The PDK used here is IHP SG13G2 with a modified .lib file: the timing, capacitance and power values were changed, while the .lef, .gds and wire RC files are unchanged. All results below are for the modified .lib, and differ from what the original PDK gives.

### config.mk
export PLATFORM = ihp-sg13g2
export DESIGN_NAME = hazard_controller
export DESIGN_NICKNAME = d
export VERILOG_FILES = /design/src/rtl/hazard_pkg.sv /design/src/rtl/hazard_scoreboard.sv /design/src/rtl/hazard_controller.sv
export SDC_FILE = /design/constraint.sdc
export NUM_CORES = 1
export LEC_CHECK = 0
export BUFFER_PORTS_ARGS = -buffer_cell sg13g2_buf_1
export CAP_MARGIN = 20
export CORE_MARGIN = 35
export CORE_UTILIZATION = 50
export CTS_BUF_LIST = sg13g2_buf_16
export CTS_CLUSTER_DIAMETER = 120
export CTS_CLUSTER_SIZE = 7
export DETAILED_ROUTE_END_ITERATION = 10
export LIB_FILES = /design/modified/sg13g2_stdcell_typ_1p20V_25C.lib
export PLACE_DENSITY = 0.81
export REMOVE_ABC_BUFFERS = 1
export SETUP_SLACK_MARGIN = 0.15
export SKIP_LAST_GASP = 1
export SLEW_MARGIN = 15
export SYNTH_ARGS = -nofsm -noshare
export SYNTH_HDL_FRONTEND = slang
export SYNTH_SLANG_ARGS = --single-unit
### constraint.sdc
create_clock -name clk -period 0.8 [get_ports clk]
set_input_delay 0.04 -clock clk [delete_from_list [all_inputs] [get_ports clk]]
set_output_delay 0.04 -clock clk [all_outputs]
set_load 0.01 [all_outputs]
### src/rtl/hazard_pkg.sv
// hazard_pkg: shared widths, default depth and flush FSM encoding for the hazard controller
package hazard_pkg;
    localparam int REG_W = 5;
    localparam int DEPTH_DEF = 3;
    typedef enum logic {RUN = 1'b0, FLUSH = 1'b1} state_t;
endpackage

### src/rtl/hazard_scoreboard.sv
// hazard_scoreboard: in-flight destination register shift register with parallel RAW compare
module hazard_scoreboard
    import hazard_pkg::*;
#(
    parameter int DEPTH = DEPTH_DEF
) (
    input  logic             clk,
    input  logic             rst,
    input  logic             hold,
    input  logic [REG_W-1:0] a0,
    input  logic [REG_W-1:0] a1,
    input  logic [REG_W-1:0] a2_hazard,
    output logic             raw
);
    logic [DEPTH-1:0][REG_W-1:0] sb;
    // youngest destination enters sb[0]; the oldest retires out of sb[DEPTH-1]
    always_ff @(posedge clk or negedge rst) begin
        if (!rst) begin
            sb <= '0;
        end else if (!hold) begin
            sb[0] <= a2_hazard;
            for (int i = 1; i < DEPTH; i++) sb[i] <= sb[i-1];
        end
    end
    // x0 never hazards; a1 is always checked, even for immediate forms
    always_comb begin
        raw = 1'b0;
        for (int i = 0; i < DEPTH; i++)
            raw = raw | (a0 != '0 && a0 == sb[i]) | (a1 != '0 && a1 == sb[i]);
    end
endmodule

### src/rtl/hazard_controller.sv
// hazard_controller: RAW stall, jump flush FSM and memory-wait freeze for the pipeline
module hazard_controller
    import hazard_pkg::*;
#(
    parameter int DEPTH = DEPTH_DEF,
    parameter int FLUSH_CYCLES = 2
) (
    input  logic             clk,
    input  logic             rst,
    input  logic [REG_W-1:0] a0,
    input  logic [REG_W-1:0] a1,
    input  logic [REG_W-1:0] a2_hazard,
    input  logic             jmp_taken,
    input  logic             mem_wait,
    output logic             stall,
    output logic             stall_front,
    output logic             squash,
    output logic             flushing
);
    localparam int CW = $clog2(FLUSH_CYCLES + 1);
    localparam logic [CW-1:0] RELOAD = CW'(FLUSH_CYCLES - 1);
    state_t state;
    logic [CW-1:0] cnt;
    logic raw;
    logic flush_now;
    hazard_scoreboard #(.DEPTH(DEPTH)) u_sb (
        .clk(clk),
        .rst(rst),
        .hold(stall),
        .a0(a0),
        .a1(a1),
        .a2_hazard(a2_hazard),
        .raw(raw)
    );
    // flush FSM; memory-wait cycles neither advance nor consume flush cycles
    always_ff @(posedge clk or negedge rst) begin
        if (!rst) begin
            state <= RUN;
            cnt <= '0;
        end else if (!mem_wait) begin
            if (jmp_taken) begin
                state <= (FLUSH_CYCLES > 1) ? FLUSH : RUN;
                cnt <= RELOAD;
            end else if (state == FLUSH) begin
                state <= (cnt == CW'(1)) ? RUN : FLUSH;
                cnt <= cnt - 1'b1;
            end
        end
    end
    // priority mux: freeze > flush/jump > RAW bubble; squash never looks at a2_hazard
    always_comb begin
        flush_now = (state == FLUSH) | jmp_taken;
        stall = rst & mem_wait;
        stall_front = rst & (mem_wait | (~flush_now & raw));
        squash = rst & ~mem_wait & (flush_now | raw);
        flushing = rst & (state == FLUSH);
    end
endmodule

### ihp-sg13g2_excerpts/config.mk
# From ihp-sg13g2/config.mk (excerpt)
# The design's config.mk overrides what is set with ?=.
export DONT_USE_CELLS += \
sg13g2_lgcp_1 \
sg13g2_sighold \
sg13g2_slgcp_1 \
sg13g2_dfrbp_2
export MIN_ROUTING_LAYER    ?= Metal2
export MAX_ROUTING_LAYER    ?= Metal5
### ihp-sg13g2_excerpts/tech.lef
# From ihp-sg13g2/lef/sg13g2_tech.lef (excerpt)
LAYER Metal1
  TYPE ROUTING ;
  DIRECTION HORIZONTAL ;
  PITCH 0.42 ;
  WIDTH 0.16 ;
END Metal1
LAYER Metal2
  TYPE ROUTING ;
  DIRECTION VERTICAL ;
  PITCH 0.48 ;
  WIDTH 0.20 ;
END Metal2
LAYER Metal3
  TYPE ROUTING ;
  DIRECTION HORIZONTAL ;
  PITCH 0.42 ;
  WIDTH 0.20 ;
END Metal3
LAYER Metal4
  TYPE ROUTING ;
  DIRECTION VERTICAL ;
  PITCH 0.48 ;
  WIDTH 0.20 ;
END Metal4
LAYER Metal5
  TYPE ROUTING ;
  DIRECTION HORIZONTAL ;
  PITCH 0.42 ;
  WIDTH 0.20 ;
END Metal5
# From ihp-sg13g2/lef/sg13g2_stdcell.lef (excerpt)
SITE CoreSite
  CLASS CORE ;
  SIZE 0.48 BY 3.78 ;
END CoreSite
### ihp-sg13g2_excerpts/setRC.tcl
# From ihp-sg13g2/setRC.tcl (excerpt)
# kohm/um and pF/um, for estimates until the routed wires are extracted.
set_layer_rc -layer Metal2 -resistance 2.53519E-03 -capacitance 1.69121E-04
set_layer_rc -layer Metal3 -resistance 1.54329E-03 -capacitance 1.82832E-04
set_layer_rc -layer Metal4 -resistance 6.31424E-04 -capacitance 1.66454E-04
set_layer_rc -layer Metal5 -resistance 6.84051E-04 -capacitance 8.57431E-05
set_wire_rc -signal -resistance 2.07259E-03 -capacitance 1.73072E-04
set_wire_rc -clock -resistance 2.48603E-03 -capacitance 1.44812E-04
### ihp-sg13g2_excerpts/modified/cells.lib
/* Modified .lib (not the original IHP SG13G2 values) */
/* An excerpt, not the whole library; the values are the modified ones that the flow read. It holds,
   for a selection of cell families, the type with the most instances after synthesis of run 1. Some
   cells of the worst setup path after layout of run 1 are included. Some of that path's arcs have
   their delay table, with only the index points near the path's slews and loads. Of an arc's
   conditions, only those that set its delay on the path are kept. Further tables are examples, with
   their first few index points only. Other cells, attributes and tables are omitted. */
/* /design/modified/sg13g2_stdcell_typ_1p20V_25C.lib (modified) */
library (sg13g2_stdcell_typ_1p20V_25C) {
  delay_model : table_lookup;
  capacitive_load_unit (1,pf);
  leakage_power_unit : "1pW";
  time_unit : "1ns";
  voltage_unit : "1V";
  input_threshold_pct_fall : 50;
  input_threshold_pct_rise : 50;
  nom_voltage : 1.2;
  output_threshold_pct_fall : 50;
  output_threshold_pct_rise : 50;
  slew_lower_threshold_pct_fall : 20;
  slew_lower_threshold_pct_rise : 20;
  slew_upper_threshold_pct_fall : 80;
  slew_upper_threshold_pct_rise : 80;
  power_lut_template (POWER_7x7ds1) {
    variable_1 : input_transition_time;
    variable_2 : total_output_net_capacitance;
  }
  lu_table_template (TIMING_DELAY_7x7ds1) {
    variable_1 : input_net_transition;
    variable_2 : total_output_net_capacitance;
  }
  power_lut_template (passive_POWER_7x1ds1) {
    variable_1 : input_transition_time;
  }
  cell (sg13g2_a21oi_2) {
    area : 14.5152;
    pin (Y) {
      direction : "output";
      function : "!((A1*A2)+B1)";
      timing () {
        related_pin : "A1";
        timing_sense : negative_unate;
        timing_type : combinational;
        cell_rise (TIMING_DELAY_7x7ds1) {
          index_1 ("0.0186, 0.0966");
          index_2 ("0.001, 0.0468");
          values ( \
            "0.0392741, 0.164238", \
            "0.0619141, 0.194022" \
          );
        }
      }
    }
    pin (A1) {
      direction : "input";
      capacitance : 0.00581304;
      rise_capacitance : 0.00575811;
      fall_capacitance : 0.00586796;
    }
    pin (A2) {
      direction : "input";
      capacitance : 0.00608028;
      rise_capacitance : 0.00617136;
      fall_capacitance : 0.0059892;
    }
    pin (B1) {
      direction : "input";
      capacitance : 0.00564011;
      rise_capacitance : 0.00578165;
      fall_capacitance : 0.00549856;
    }
  }
  cell (sg13g2_a221oi_1) {
    area : 14.5152;
    cell_leakage_power : 85.2422;
    pin (Y) {
      direction : "output";
      function : "!((A1*A2)+(B1*B2)+C1)";
    }
    pin (A1) {
      direction : "input";
      capacitance : 0.00296655;
      rise_capacitance : 0.00294125;
      fall_capacitance : 0.00299185;
    }
    pin (A2) {
      direction : "input";
      capacitance : 0.00300247;
      rise_capacitance : 0.00305076;
      fall_capacitance : 0.00295419;
    }
    pin (B1) {
      direction : "input";
      capacitance : 0.00292453;
      rise_capacitance : 0.00291621;
      fall_capacitance : 0.00293285;
    }
    pin (B2) {
      direction : "input";
      capacitance : 0.00302059;
      rise_capacitance : 0.00308525;
      fall_capacitance : 0.00295594;
    }
    pin (C1) {
      direction : "input";
      capacitance : 0.0028559;
      rise_capacitance : 0.00293337;
      fall_capacitance : 0.00277843;
    }
  }
  cell (sg13g2_and4_1) {
    area : 14.5152;
    cell_leakage_power : 63.8018;
    pin (X) {
      direction : "output";
      function : "(A*B*C*D)";
    }
    pin (A) {
      direction : "input";
      capacitance : 0.00170623;
      rise_capacitance : 0.00169661;
      fall_capacitance : 0.00171586;
    }
    pin (B) {
      direction : "input";
      capacitance : 0.00179697;
      rise_capacitance : 0.00182179;
      fall_capacitance : 0.00177214;
    }
    pin (C) {
      direction : "input";
      capacitance : 0.00179366;
      rise_capacitance : 0.00182518;
      fall_capacitance : 0.00176214;
    }
    pin (D) {
      direction : "input";
      capacitance : 0.00179939;
      rise_capacitance : 0.00183771;
      fall_capacitance : 0.00176106;
    }
  }
  cell (sg13g2_and4_2) {
    area : 16.3296;
    pin (X) {
      direction : "output";
      function : "(A*B*C*D)";
      timing () {
        related_pin : "C";
        timing_sense : positive_unate;
        timing_type : combinational;
        cell_fall (TIMING_DELAY_7x7ds1) {
          index_1 ("0.0966, 0.174");
          index_2 ("0.001, 0.0468, 0.078");
          values ( \
            "0.131396, 0.202128, 0.23952", \
            "0.163183, 0.23581, 0.273214" \
          );
        }
      }
    }
    pin (A) {
      direction : "input";
      capacitance : 0.00170904;
      rise_capacitance : 0.00170276;
      fall_capacitance : 0.00171533;
    }
    pin (B) {
      direction : "input";
      capacitance : 0.00179466;
      rise_capacitance : 0.00182284;
      fall_capacitance : 0.00176648;
    }
    pin (C) {
      direction : "input";
      capacitance : 0.00179308;
      rise_capacitance : 0.00182793;
      fall_capacitance : 0.00175823;
    }
    pin (D) {
      direction : "input";
      capacitance : 0.00179791;
      rise_capacitance : 0.00183954;
      fall_capacitance : 0.00175629;
    }
  }
  cell (sg13g2_buf_2) {
    area : 9.072;
    pin (X) {
      direction : "output";
      function : "A";
      timing () {
        related_pin : "A";
        timing_sense : positive_unate;
        timing_type : combinational;
        cell_rise (TIMING_DELAY_7x7ds1) {
          index_1 ("0.0186, 0.0966");
          index_2 ("0.001, 0.0468, 0.078");
          values ( \
            "0.0706461, 0.159015, 0.214158", \
            "0.117821, 0.207551, 0.262634" \
          );
        }
      }
    }
    pin (A) {
      direction : "input";
      capacitance : 0.00217399;
      rise_capacitance : 0.00221029;
      fall_capacitance : 0.00213768;
    }
  }
  cell (sg13g2_buf_4) {
    area : 14.5152;
    cell_leakage_power : 134.942;
    pin (X) {
      direction : "output";
      function : "A";
    }
    pin (A) {
      direction : "input";
      capacitance : 0.00307278;
      rise_capacitance : 0.00320314;
      fall_capacitance : 0.00294244;
    }
  }
  cell (sg13g2_dfrbpq_1) {
    area : 48.9888;
    cell_leakage_power : 214.417;
    pin (Q) {
      direction : "output";
      function : "IQ";
    }
    pin (CLK) {
      direction : "input";
      capacitance : 0.00221574;
      rise_capacitance : 0.00237548;
      fall_capacitance : 0.00202938;
      internal_power () {
        rise_power (passive_POWER_7x1ds1) {
          index_1 ("0.0186, 0.0966, 0.174");
          values ( \
            "0.0156865, 0.0151379, 0.0151754" \
          );
        }
      }
    }
    pin (D) {
      direction : "input";
      capacitance : 0.0011357;
      rise_capacitance : 0.00112762;
      fall_capacitance : 0.00114378;
    }
    pin (RESET_B) {
      direction : "input";
      capacitance : 0.00406933;
      rise_capacitance : 0.00407727;
      fall_capacitance : 0.0040627;
    }
    ff (IQ,IQN) {
      clear : "RESET_B'";
      clocked_on : "CLK";
      next_state : "D";
    }
  }
  cell (sg13g2_dfrbpq_2) {
    area : 50.8032;
    pin (Q) {
      direction : "output";
      function : "IQ";
      timing () {
        related_pin : "CLK";
        timing_sense : non_unate;
        timing_type : rising_edge;
        cell_fall (TIMING_DELAY_7x7ds1) {
          index_1 ("0.0186, 0.0966");
          index_2 ("0.001, 0.0468");
          values ( \
            "0.168464, 0.231461", \
            "0.206417, 0.269341" \
          );
        }
      }
    }
    pin (CLK) {
      direction : "input";
      capacitance : 0.00222325;
      rise_capacitance : 0.00238326;
      fall_capacitance : 0.00203657;
    }
    pin (D) {
      direction : "input";
      capacitance : 0.00113862;
      rise_capacitance : 0.00113066;
      fall_capacitance : 0.00114659;
    }
    pin (RESET_B) {
      direction : "input";
      capacitance : 0.00410458;
      rise_capacitance : 0.00411286;
      fall_capacitance : 0.00409767;
    }
    ff (IQ,IQN) {
      clear : "RESET_B'";
      clocked_on : "CLK";
      next_state : "D";
    }
  }
  cell (sg13g2_inv_1) {
    area : 5.4432;
    cell_leakage_power : 26.4613;
    pin (Y) {
      direction : "output";
      function : "!(A)";
      timing () {
        related_pin : "A";
        timing_sense : negative_unate;
        timing_type : combinational;
        cell_rise (TIMING_DELAY_7x7ds1) {
          index_1 ("0.0186, 0.0966, 0.174");
          index_2 ("0.001, 0.0234");
          values ( \
            "0.0170687, 0.0704644", \
            "0.0330617, 0.105725", \
            "0.0410512, 0.133655" \
          );
        }
      }
    }
    pin (A) {
      direction : "input";
      capacitance : 0.00246601;
      rise_capacitance : 0.00251051;
      fall_capacitance : 0.00242151;
    }
  }
  cell (sg13g2_mux2_1) {
    area : 18.144;
    cell_leakage_power : 115.779;
    pin (X) {
      direction : "output";
      function : "(!S*A0)+(S*A1)";
      timing () {
        related_pin : "A0";
        timing_sense : positive_unate;
        timing_type : combinational;
        cell_rise (TIMING_DELAY_7x7ds1) {
          index_1 ("0.0186, 0.0966");
          index_2 ("0.001, 0.0234");
          values ( \
            "0.0839835, 0.159055", \
            "0.121735, 0.19716" \
          );
        }
      }
      internal_power () {
        related_pin : "S";
        rise_power (POWER_7x7ds1) {
          index_1 ("0.0186, 0.0966");
          index_2 ("0.001, 0.0234, 0.039");
          values ( \
            "0.0116183, 0.0121054, 0.0121406", \
            "0.0115014, 0.0119638, 0.0120386" \
          );
        }
      }
    }
    pin (A0) {
      direction : "input";
      capacitance : 0.00211322;
      rise_capacitance : 0.00214549;
      fall_capacitance : 0.00208094;
    }
    pin (A1) {
      direction : "input";
      capacitance : 0.0021923;
      rise_capacitance : 0.00222444;
      fall_capacitance : 0.00216016;
    }
    pin (S) {
      direction : "input";
      capacitance : 0.00383824;
      rise_capacitance : 0.00387341;
      fall_capacitance : 0.00380306;
    }
  }
  cell (sg13g2_nand2_1) {
    area : 7.2576;
    cell_leakage_power : 29.2484;
    pin (Y) {
      direction : "output";
      function : "!(A*B)";
    }
    pin (A) {
      direction : "input";
      capacitance : 0.00236646;
      rise_capacitance : 0.00240066;
      fall_capacitance : 0.00233226;
    }
    pin (B) {
      direction : "input";
      capacitance : 0.00244206;
      rise_capacitance : 0.00253874;
      fall_capacitance : 0.00234536;
    }
  }
  cell (sg13g2_nand4_1) {
    area : 10.8864;
    pin (Y) {
      direction : "output";
      function : "!(A*B*C*D)";
      timing () {
        related_pin : "A";
        timing_sense : negative_unate;
        timing_type : combinational;
        cell_fall (TIMING_DELAY_7x7ds1) {
          index_1 ("0.0186, 0.0966, 0.174");
          index_2 ("0.001, 0.0234");
          values ( \
            "0.0651421, 0.269279", \
            "0.0949435, 0.307231", \
            "0.115941, 0.345129" \
          );
        }
      }
    }
    pin (A) {
      direction : "input";
      capacitance : 0.00235424;
      rise_capacitance : 0.00238003;
      fall_capacitance : 0.00232846;
    }
    pin (B) {
      direction : "input";
      capacitance : 0.00246848;
      rise_capacitance : 0.00254772;
      fall_capacitance : 0.00238923;
    }
    pin (C) {
      direction : "input";
      capacitance : 0.00248384;
      rise_capacitance : 0.0025735;
      fall_capacitance : 0.00239417;
    }
    pin (D) {
      direction : "input";
      capacitance : 0.00245946;
      rise_capacitance : 0.00255944;
      fall_capacitance : 0.00235948;
    }
  }
  cell (sg13g2_nor3_1) {
    area : 9.072;
    cell_leakage_power : 35.1811;
    pin (Y) {
      direction : "output";
      function : "!(A+B+C)";
    }
    pin (A) {
      direction : "input";
      capacitance : 0.00225823;
      rise_capacitance : 0.0022276;
      fall_capacitance : 0.00228886;
    }
    pin (B) {
      direction : "input";
      capacitance : 0.00226669;
      rise_capacitance : 0.00225949;
      fall_capacitance : 0.00227391;
    }
    pin (C) {
      direction : "input";
      capacitance : 0.00217407;
      rise_capacitance : 0.00223214;
      fall_capacitance : 0.002116;
    }
  }
  cell (sg13g2_nor3_2) {
    area : 16.3296;
    pin (Y) {
      direction : "output";
      function : "!(A+B+C)";
      timing () {
        related_pin : "A";
        timing_sense : negative_unate;
        timing_type : combinational;
        cell_rise (TIMING_DELAY_7x7ds1) {
          index_1 ("0.0186, 0.0966, 0.174");
          index_2 ("0.001, 0.0468");
          values ( \
            "0.0726132, 0.285494", \
            "0.098686, 0.313946", \
            "0.114166, 0.336552" \
          );
        }
      }
    }
    pin (A) {
      direction : "input";
      capacitance : 0.00431977;
      rise_capacitance : 0.00427043;
      fall_capacitance : 0.0043691;
    }
    pin (B) {
      direction : "input";
      capacitance : 0.00431385;
      rise_capacitance : 0.00431261;
      fall_capacitance : 0.00431508;
    }
    pin (C) {
      direction : "input";
      capacitance : 0.00417889;
      rise_capacitance : 0.00430736;
      fall_capacitance : 0.0040504;
    }
  }
  cell (sg13g2_o21ai_1) {
    area : 9.072;
    cell_leakage_power : 72.1848;
    pin (Y) {
      direction : "output";
      function : "!((A1+A2)*B1)";
      timing () {
        related_pin : "A1";
        timing_sense : negative_unate;
        timing_type : combinational;
        cell_rise (TIMING_DELAY_7x7ds1) {
          index_1 ("0.0186, 0.0966, 0.174");
          index_2 ("0.001, 0.0234, 0.039");
          values ( \
            "0.0534732, 0.178902, 0.264787", \
            "0.0762786, 0.204826, 0.290938", \
            "0.0911072, 0.227012, 0.313439" \
          );
        }
      }
    }
    pin (A1) {
      direction : "input";
      capacitance : 0.00330412;
      rise_capacitance : 0.0033949;
      fall_capacitance : 0.00321334;
    }
    pin (A2) {
      direction : "input";
      capacitance : 0.00327379;
      rise_capacitance : 0.00345699;
      fall_capacitance : 0.00309059;
    }
    pin (B1) {
      direction : "input";
      capacitance : 0.00314544;
      rise_capacitance : 0.00323363;
      fall_capacitance : 0.00305725;
    }
  }
  cell (sg13g2_or2_1) {
    area : 9.072;
    cell_leakage_power : 89.6181;
    pin (X) {
      direction : "output";
      function : "(A+B)";
      timing () {
        related_pin : "A";
        timing_sense : positive_unate;
        timing_type : combinational;
        cell_rise (TIMING_DELAY_7x7ds1) {
          index_1 ("0.0186, 0.0966");
          index_2 ("0.001, 0.0234");
          values ( \
            "0.0631307, 0.137022", \
            "0.104754, 0.179231" \
          );
        }
      }
    }
    pin (A) {
      direction : "input";
      capacitance : 0.00185156;
      rise_capacitance : 0.00184448;
      fall_capacitance : 0.00185864;
    }
    pin (B) {
      direction : "input";
      capacitance : 0.00172284;
      rise_capacitance : 0.00176172;
      fall_capacitance : 0.00168395;
    }
  }
  cell (sg13g2_xor2_1) {
    area : 14.5152;
    cell_leakage_power : 142.309;
    pin (X) {
      direction : "output";
      function : "(A^B)";
      timing () {
        related_pin : "B";
        timing_sense : positive_unate;
        timing_type : combinational;
        when : "!A";
        cell_fall (TIMING_DELAY_7x7ds1) {
          index_1 ("0.0186, 0.0966");
          index_2 ("0.001, 0.0234");
          values ( \
            "0.075297, 0.131945", \
            "0.104326, 0.162317" \
          );
        }
      }
      internal_power () {
        related_pin : "B";
        rise_power (POWER_7x7ds1) {
          index_1 ("0.0186, 0.0966");
          index_2 ("0.001, 0.0234, 0.039");
          values ( \
            "0.010316, 0.00970811, 0.00939386", \
            "0.00930428, 0.00922369, 0.00902066" \
          );
        }
      }
    }
    pin (A) {
      direction : "input";
      capacitance : 0.00407914;
      rise_capacitance : 0.00412769;
      fall_capacitance : 0.00403058;
    }
    pin (B) {
      direction : "input";
      capacitance : 0.00364628;
      rise_capacitance : 0.00370391;
      fall_capacitance : 0.00358866;
    }
  }
}
# results with the modified .lib
## Cells and area after synthesis of run 1, for the excerpt's cell types

Cells by type:

| library cell | count | total area (um^2) |
|---|---|---|
| xor2_1 | 22 | 319.3 |
| dfrbpq_1 | 18 | 881.8 |
| mux2_1 | 15 | 272.2 |
| nand2_1 | 9 | 65.3 |
| inv_1 | 7 | 38.1 |
| nor3_1 | 6 | 54.4 |
| o21ai_1 | 6 | 54.4 |
| a221oi_1 | 4 | 58.1 |
| or2_1 | 4 | 36.3 |
| buf_4 | 2 | 29.0 |
| nand4_1 | 2 | 21.8 |
| and4_1 | 1 | 14.5 |
| types not in the excerpt (9) | 16 | 199.5 |
| all cells | 112 | 2044.7 |

## Worst setup path after layout of run 1, arc by arc

Loads are pin plus wire capacitance. Wire resistance can move a delay away from a plain table lookup.

| start of the path | value |
|---|---|
| path type | register to output |
| clock arrival at the launching flip-flop | 0.1648 ns |

Arc by arc:

| library cell | pins | edge in and out | wire delay to the input (ns) | input transition (ns) | fanout | load capacitance (pF) | arc delay (ns) |
|---|---|---|---|---|---|---|---|
| dfrbpq_2 | CLK->Q | rise->fall | 0.0000 | 0.0242 | 3 | 0.0184 | 0.1950 |
| xor2_1 | B->X | fall->fall | 0.0001 | 0.0412 | 1 | 0.0096 | 0.1054 |
| nor3_2 | A->Y | fall->rise | 0.0001 | 0.0762 | 1 | 0.0051 | 0.1112 |
| nand4_1 | A->Y | rise->fall | 0.0000 | 0.0765 | 1 | 0.0071 | 0.1443 |
| and4_2 | C->X | fall->fall | 0.0001 | 0.1327 | 2 | 0.0199 | 0.1755 |
| a21oi_2 | A1->Y | fall->rise | 0.0004 | 0.0503 | 1 | 0.0046 | 0.0586 |
| buf_2 | A->X | rise->rise | 0.0000 | 0.0501 | 1 | 0.0158 | 0.1184 |

| at the end point | value |
|---|---|
| arrival time | 1.0743 ns |
| required time | 0.7600 ns |
| setup slack | -0.3143 ns |

# results with the modified .lib
==> flow_metrics.py, run 1 <==
metrics = {
    "detailed_routing": {
        "wl_um": 4330,
        "vias_per_cell": 5.880,
        "drtIter0Drc": 45,
        "vias": 1029,
        "drtAntennaViolNets": 0,
        "wl_per_cell_um": 24.74,
        "drc_errors": 0,
        "drt_pass1_iterations": 4,
    },
    "grt": {
        "grt_max_degree": 9,
        "grt_overflow": 0,
        "grt.total_usage": 0.03363,
        "grt_pass1_wl_um": 6465,
        "antenna_found_initial": 0,
        "grt_pass1_vias": 1012,
    },
    "synth": {
        "yosysMostFrequentCell": "xor2_1",
        "synth_cells": 112,
        "ys.flop_type": "dfrbpq_1",
        "postSynthAreaPerCell_um2": 18.26,
        "synth_top_area_cell": "dfrbpq_1",
        "yosys.area.top_type_share": 0.4313,
        "yosysSeqAreaShare": 0.4313,
        "synth_area_mm2": 0.002045,
        "synth_cell_types": 21,
        "yosysWarningCount": 1,
        "netlist_top_cells_count": "xor2_1, dfrbpq_1, mux2_1, nand2_1, inv_1",
        "yosys-top-cells-area": "dfrbpq_1, xor2_1, mux2_1",
        "yosys_register_bits": 18,
    },
    "layout": {
        "area_delta_synth_final_pct": 34.87,
        "final_util": 0.7143,
        "diodes": 0,
        "nNetsFinal": 194,
        "final_layout_size_suffix_gt1_frac": 0.1771,
        "num-fill-cells": 165,
        "stdcell_count": 175,
    },
    "worst_hold_path": {
        "holdPathStages": 2,
        "hold_class": "input pin to flip-flop",
    },
    "pwr": {
        "netSwitchingPower_mw": 0.5513,
        "power.leakage_nw": 44.47,
        "p_int_mw": 3.607,
        "p_comb_frac": 0.139,
        "clockPowerShare": 0.368,
        "irDropWorstVdd_mv": 8.284,
        "pwr-share-seq": 0.493,
        "sw_frac_of_total": 0.1326,
        "p_per_area_mw_per_mm2": 1508,
    },
    "placement": {
        "place_inst": 160,
        "place_hpwl_um": 3430,
        "gp_congestion": 0.5068,
        "port_buffers": 22,
    },
    "floorplanning": {
        "die_w_um": 134.0,
        "ios": 23,
        "fp-row-count": 16,
        "die-area_mm2": 0.01794,
        "initial_core_util": 0.5296,
        "fp.coreArea_mm2": 0.003861,
        "die_y_um": 134.0,
        "tapCellCount": 0,
    },
    "setup_path": {
        "critPathMaxFanout": 3,
        "r2r_slack_ns": 0.15,
        "r2r_end": "u_sb.sb[3]",
        "endpoint": "squash",
        "r2r_cells": 3,
        "r2r-start": "u_sb.sb[3]",
        "arrival_ns": 1.07,
        "path_class": "flip-flop to primary output",
        "cp_data_required_time_ns": 0.76,
        "crit_path_end_kind": "primary output",
        "critPathLaunchType": "flip-flop",
        "cp-startpoint": "u_sb.sb[1]",
    },
    "sta": {
        "tightest_slew_ns": 0.2026,
        "slew_violations": 0,
        "finalCritPeriodShare": 1.393,
        "hold_viol": 0,
        "fin_skew_ns": 0.001253,
        "rsz0062_at_grt": "yes",
        "layout_setup_ws_ns": -0.3143,
        "layout_min_cycle_time_ns": 1.114,
        "drv_fanout": 0,
        "slew_headroom": 0.9192,
        "setup_violations": 2,
        "max_freq_mhz": 897.5,
    },
    "clock_tree": {
        "clock_latency_ns": 0.16,
        "cts.sinks": 18,
        "ctsLongestPathBuffers": 2,
        "cts.clk_slew.worst_paths_ns": 0.02,
        "root_buffer": "buf_16",
        "cts_tree": "built",
        "cts_buffers": 5,
        "h-tree-depth": 2,
    },
    "flow_run": {
        "drv_cap": 0,
    },
    "run_status": {
        "outcome": "finished, violations left",
        "violations": "negative setup slack",
    },
}
==> kinds of logic after synthesis <==
kind of cell	Yosys count	synth area share
buffers and inverters	9	0.03283
multiplexers	15	0.1331
flip-flops	18	0.4313
XOR/XNOR	26	0.1846
AO/OA/AOI/OAI	15	0.07981
AND/OR/NAND/NOR	29	0.1384
==> metrics by stage <==
stage / hold WS [ns] / area [um^2] / setup TNS [ns] / worst slack (ns) / power, mW
after floorplan: 0.1045 / 2016 / 0 / 0.05782 / 2.322
after global placement: 0.2193 / 2388 / -0.3296 / -0.1668 / 2.504
after detailed placement: 0.2212 / 2388 / -0.3865 / -0.1982 / 2.528
after CTS: 0.03592 / 2669 / -0.5875 / -0.2972 / 4.116
after global routing: 0.05484 / 2758 / -0.7394 / -0.3703 / 4.271
final: 0.05166 / 2758 / -0.6213 / -0.3143 / 4.159
==> layer usage <==
metal,wire (um),vias up,GRT usage,share of wire
Metal1,-,533,-,-
Metal2,2312,446,0.09164,0.53
Metal3,1726,50,0.04571,0.40
Metal4,291,0,0.002525,0.067
Metal5,0,-,0,0
==> flip-flops by register name, indices dropped and copies added (netlist names) <==
name	cells
u_sb.sb	15
cnt	2
state	1
==> power groups by stage <==
stage	Combinational (mW)	Sequential [mW]	Clock, mW
floorplan	0.310	2.01	0
global placement	0.469	2.03	0
detailed placement	0.493	2.04	0
CTS	0.529	2.04	1.55
global route	0.626	2.06	1.58
finish	0.579	2.05	1.53
==> worst min path at each step <==
stage / start / endpoint / slack [ns]
6_report: jmp_taken / cnt[1] / 0.05
3_3_place_gp: jmp_taken / cnt[1] / 0.22
5_1_grt: jmp_taken / cnt[1] / 0.05
3_5_place_dp: jmp_taken / cnt[1] / 0.22
4_1_cts: jmp_taken / cnt[1] / 0.04
2_1_floorplan: mem_wait / state / 0.10
==> final cells by class <==
cell class / count / area [um^2] / area share
multi-input combinational: 85 / 1134 / 0.4112
sequential: 18 / 896.3 / 0.3250
timing repair buffer: 58 / 450.0 / 0.1632
clock buffer: 5 / 226.8 / 0.08224
inverter: 7 / 39.92 / 0.01447
clock inverter: 2 / 10.89 / 0.003947
==> worst max-delay path, cell delays in order (launching register included) <==
cell and delay [ns]:
dfrbpq_2 0.20, xor2_1 0.11, nor3_2 0.11, nand4_1 0.14
and4_2 0.18, a21oi_2 0.06, buf_2 0.12
==> cells in the final DEF (no fill, tap or decap) <==
master and n:
nand2_2 1, buf_2 7, nor3_2 2, inv_2 1, or2_1 4, o21ai_1 6, nor4_2 3, nor3_1 4
xor2_1 22, nand4_1 2, nand2_1 9, dfrbpq_2 8, and4_2 1, a22oi_1 3, buf_16 5, nor2_1 1
a21oi_2 2, nor2b_1 1, buf_1 50, inv_1 8, and2_1 1, buf_8 1, mux2_1 15, xnor2_1 4
a221oi_1 4, dfrbpq_1 10
==> repair_timing <==
item / CTS / global route
endpoints found under the setup margin: 4 / 4
gates resized for setup: 10 / 9
setup buffers: 0 / 8
pin swaps: 7 / 6
hold buffers: 0 / 0
Power figures use the tool's default switching activity.
==> run 2: changes to the inputs <==
--- a/config.mk
+++ b/config.mk
@@ -21,4 +21,5 @@
 export SLEW_MARGIN = 15
 export SYNTH_ARGS = -nofsm -noshare
 export SYNTH_HDL_FRONTEND = slang
+export SYNTH_HIERARCHICAL = 1
 export SYNTH_SLANG_ARGS = --single-unit
# results with the modified .lib
==> flow_metrics.py, run 2 <==
metrics = {
    "run_status": {
        "outcome": "finished, violations left",
        "violations": "negative setup slack",
    },
    "setup_path": {
        "cpPeakStageDelay_ns": 0.20,
        "r2r-start": "state",
        "crit_chain": "xor2_1, a221oi_1, a22oi_1, nand4_1, nor3_2, nor3_1, buf_2",
        "endpoint": "squash",
        "arrival_ns": 1.14,
        "worst_path_max_delay_cell": "dfrbpq_2",
        "r2r_cells": 4,
        "cp-startpoint": "u_sb/sb[13]",
        "path_depth": 7,
        "cp_data_required_time_ns": 0.76,
        "critPathMaxFanout": 3,
        "path_class": "flip-flop to primary output",
        "r2r_end": "cnt[1]",
        "r2r_slack_ns": 0.15,
        "critPathLaunchType": "flip-flop",
        "critPathTopFamily": "simple AND/OR/NAND/NOR gates",
        "crit_path_end_kind": "primary output",
        "cp_num_buf_inv": 1,
    },
    "detailed_routing": {
        "drtIter0Drc": 94,
        "vias_per_cell": 5.817,
        "drtAntennaViolNets": 0,
        "drc_errors": 0,
        "vias": 1047,
        "drt_pass1_iterations": 4,
        "wl_per_cell_um": 25.46,
        "wl_um": 4582,
    },
    "synth": {
        "yosys-top-cells-area": "dfrbpq_1, xor2_1, mux2_1",
        "ys.flop_type": "dfrbpq_1",
        "yosysSeqAreaShare": 0.4320,
        "yosys_register_bits": 18,
        "postSynthAreaPerCell_um2": 18.23,
        "synth_area_mm2": 0.002041,
        "synth_cell_types": 19,
        "yosysMostFrequentCell": "xor2_1",
        "synth_top_area_cell": "dfrbpq_1",
        "yosysWarningCount": 4,
        "yosys.area.top_type_share": 0.4320,
        "synth_cells": 112,
        "netlist_top_cells_count": "xor2_1, dfrbpq_1, mux2_1, nor3_1, nand2_1",
    },
    "clock_tree": {
        "cts.clk_slew.worst_paths_ns": 0.03,
        "h-tree-depth": 2,
        "cts_buffers": 5,
        "clock_latency_ns": 0.16,
        "root_buffer": "buf_16",
        "ctsLongestPathBuffers": 2,
        "hold_buffers": 0,
        "cts_tree": "built",
        "cts.sinks": 18,
    },
    "floorplanning": {
        "initial_core_util": 0.5287,
        "die_w_um": 133.9,
        "die_y_um": 133.9,
        "fp.coreArea_mm2": 0.003861,
        "die-area_mm2": 0.01793,
        "fp-row-count": 16,
        "tapCellCount": 0,
        "ios": 23,
    },
    "pwr": {
        "p_per_area_mw_per_mm2": 1525,
        "power.leakage_nw": 43.19,
        "irDropWorstVdd_mv": 10.20,
    },
    "flow_run": {
        "drv_cap": 0,
    },
    "grt": {
        "antenna_found_initial": 0,
        "grt.total_usage": 0.03653,
        "grt_pass1_vias": 1039,
        "grt_pass1_wl_um": 7034,
        "grt_overflow": 0,
        "grt_max_degree": 9,
    },
    "layout": {
        "nNetsFinal": 199,
        "regMostFlops": "u_sb/sb",
        "diodes": 0,
        "top_regs": "u_sb/sb: 15 flops, cnt: 2 flops, state: 1 flops",
        "stdcell_count": 180,
        "final_cell_mix": "buf_1, xor2_1, mux2_1, dfrbpq_2, buf_2",
        "final_common_cell": "buf_1",
        "final_layout_size_suffix_gt1_frac": 0.1611,
        "largest_reg_flops": 15,
        "area_delta_synth_final_pct": 35.56,
        "num-fill-cells": 181,
    },
    "sta": {
        "tightest_slew_ns": 0.1915,
        "whs_ns": 0.08287,
        "max_freq_mhz": 846.9,
        "layout_setup_ws_ns": -0.3808,
        "fin_skew_ns": 0.0002602,
        "rsz0062_at_grt": "yes",
        "hold_viol": 0,
        "slew_headroom": 0.9236,
        "slew_violations": 0,
        "layout_min_cycle_time_ns": 1.181,
        "finalCritPeriodShare": 1.476,
        "setup_violations": 2,
        "drv_fanout": 0,
    },
    "placement": {
        "port_buffers": 22,
        "place_inst": 169,
        "gp_congestion": 0.4839,
        "dpl_worst_slack_ns": -0.3350,
        "place_hpwl_um": 3800,
    },
    "worst_hold_path": {
        "hold_class": "input pin to flip-flop",
    },
}
run 2: how the worst min path moves through the flow:
stage / end / cells after the start / startpoint
after CTS: u_sb/sb[1] / 2 / a2_hazard[1]
after global routing: u_sb/sb[0] / 2 / a2_hazard[0]
after detailed placement: u_sb/sb[1] / 2 / a2_hazard[1]
final: u_sb/sb[1] / 2 / a2_hazard[1]
after global placement: u_sb/sb[1] / 2 / a2_hazard[1]
after floorplan: state / 1 / mem_wait
run 2: repair_timing:
item / in CTS / in global routing
gates resized for setup: 12 / 5
cloned: 0 / 0
setup buffers: 2 / 2
endpoints found under the setup margin: 4 / 4
pin swaps: 5 / 3
endpoints found under the hold margin: 0 / 0
run 2: cell families after synthesis:
kind of cell    Yosys count  share of synthesized area
compound gates           12                    0.06928
mux                      15                     0.1333
xor+xnor                 26                     0.1849
simple gates             34                     0.1582
buf+inv                   7                    0.02222
flops                    18                     0.4320
run 2: metrics by stage:
step / power (mW) / setup TNS [ns] / utilization / instance area, um^2
after floorplan: 2.380 / -0.01084 / - / 2023
after CTS: 4.205 / -0.7537 / 0.7091 / 2738
after global placement: 2.573 / -0.4708 / 0.6367 / 2459
after detailed placement: 2.613 / -0.5966 / 0.6367 / 2459
after global routing: 4.332 / -0.9256 / 0.7166 / 2767
final: 4.220 / -0.7278 / 0.7166 / 2767
run 2: metal layers:
layer	GRT usage	vias to the layer above	routed length (um)
Metal1	-	541	-
Metal3	0.05087	30	1743
Metal2	0.1007	476	2699
Metal4	0	0	139
Metal5	0	-	0
run 2: cell type report:
type                    instances  area (um^2)  area share
multi-input cells              87         1129      0.4079
repair buffers                 63        471.7      0.1705
inverters                       5        27.22    0.009836
clock inverters                 2        10.89    0.003934
clock buffers                   5        226.8     0.08197
flip-flops and latches         18        901.8      0.3259
run 2: power breakdown:
| group | switching [mW] | internal, mW |
|---|---|---|
| sequential | 0.0967 | 2.00 |
| combinational | 0.210 | 0.360 |
| clock | 0.268 | 1.28 |
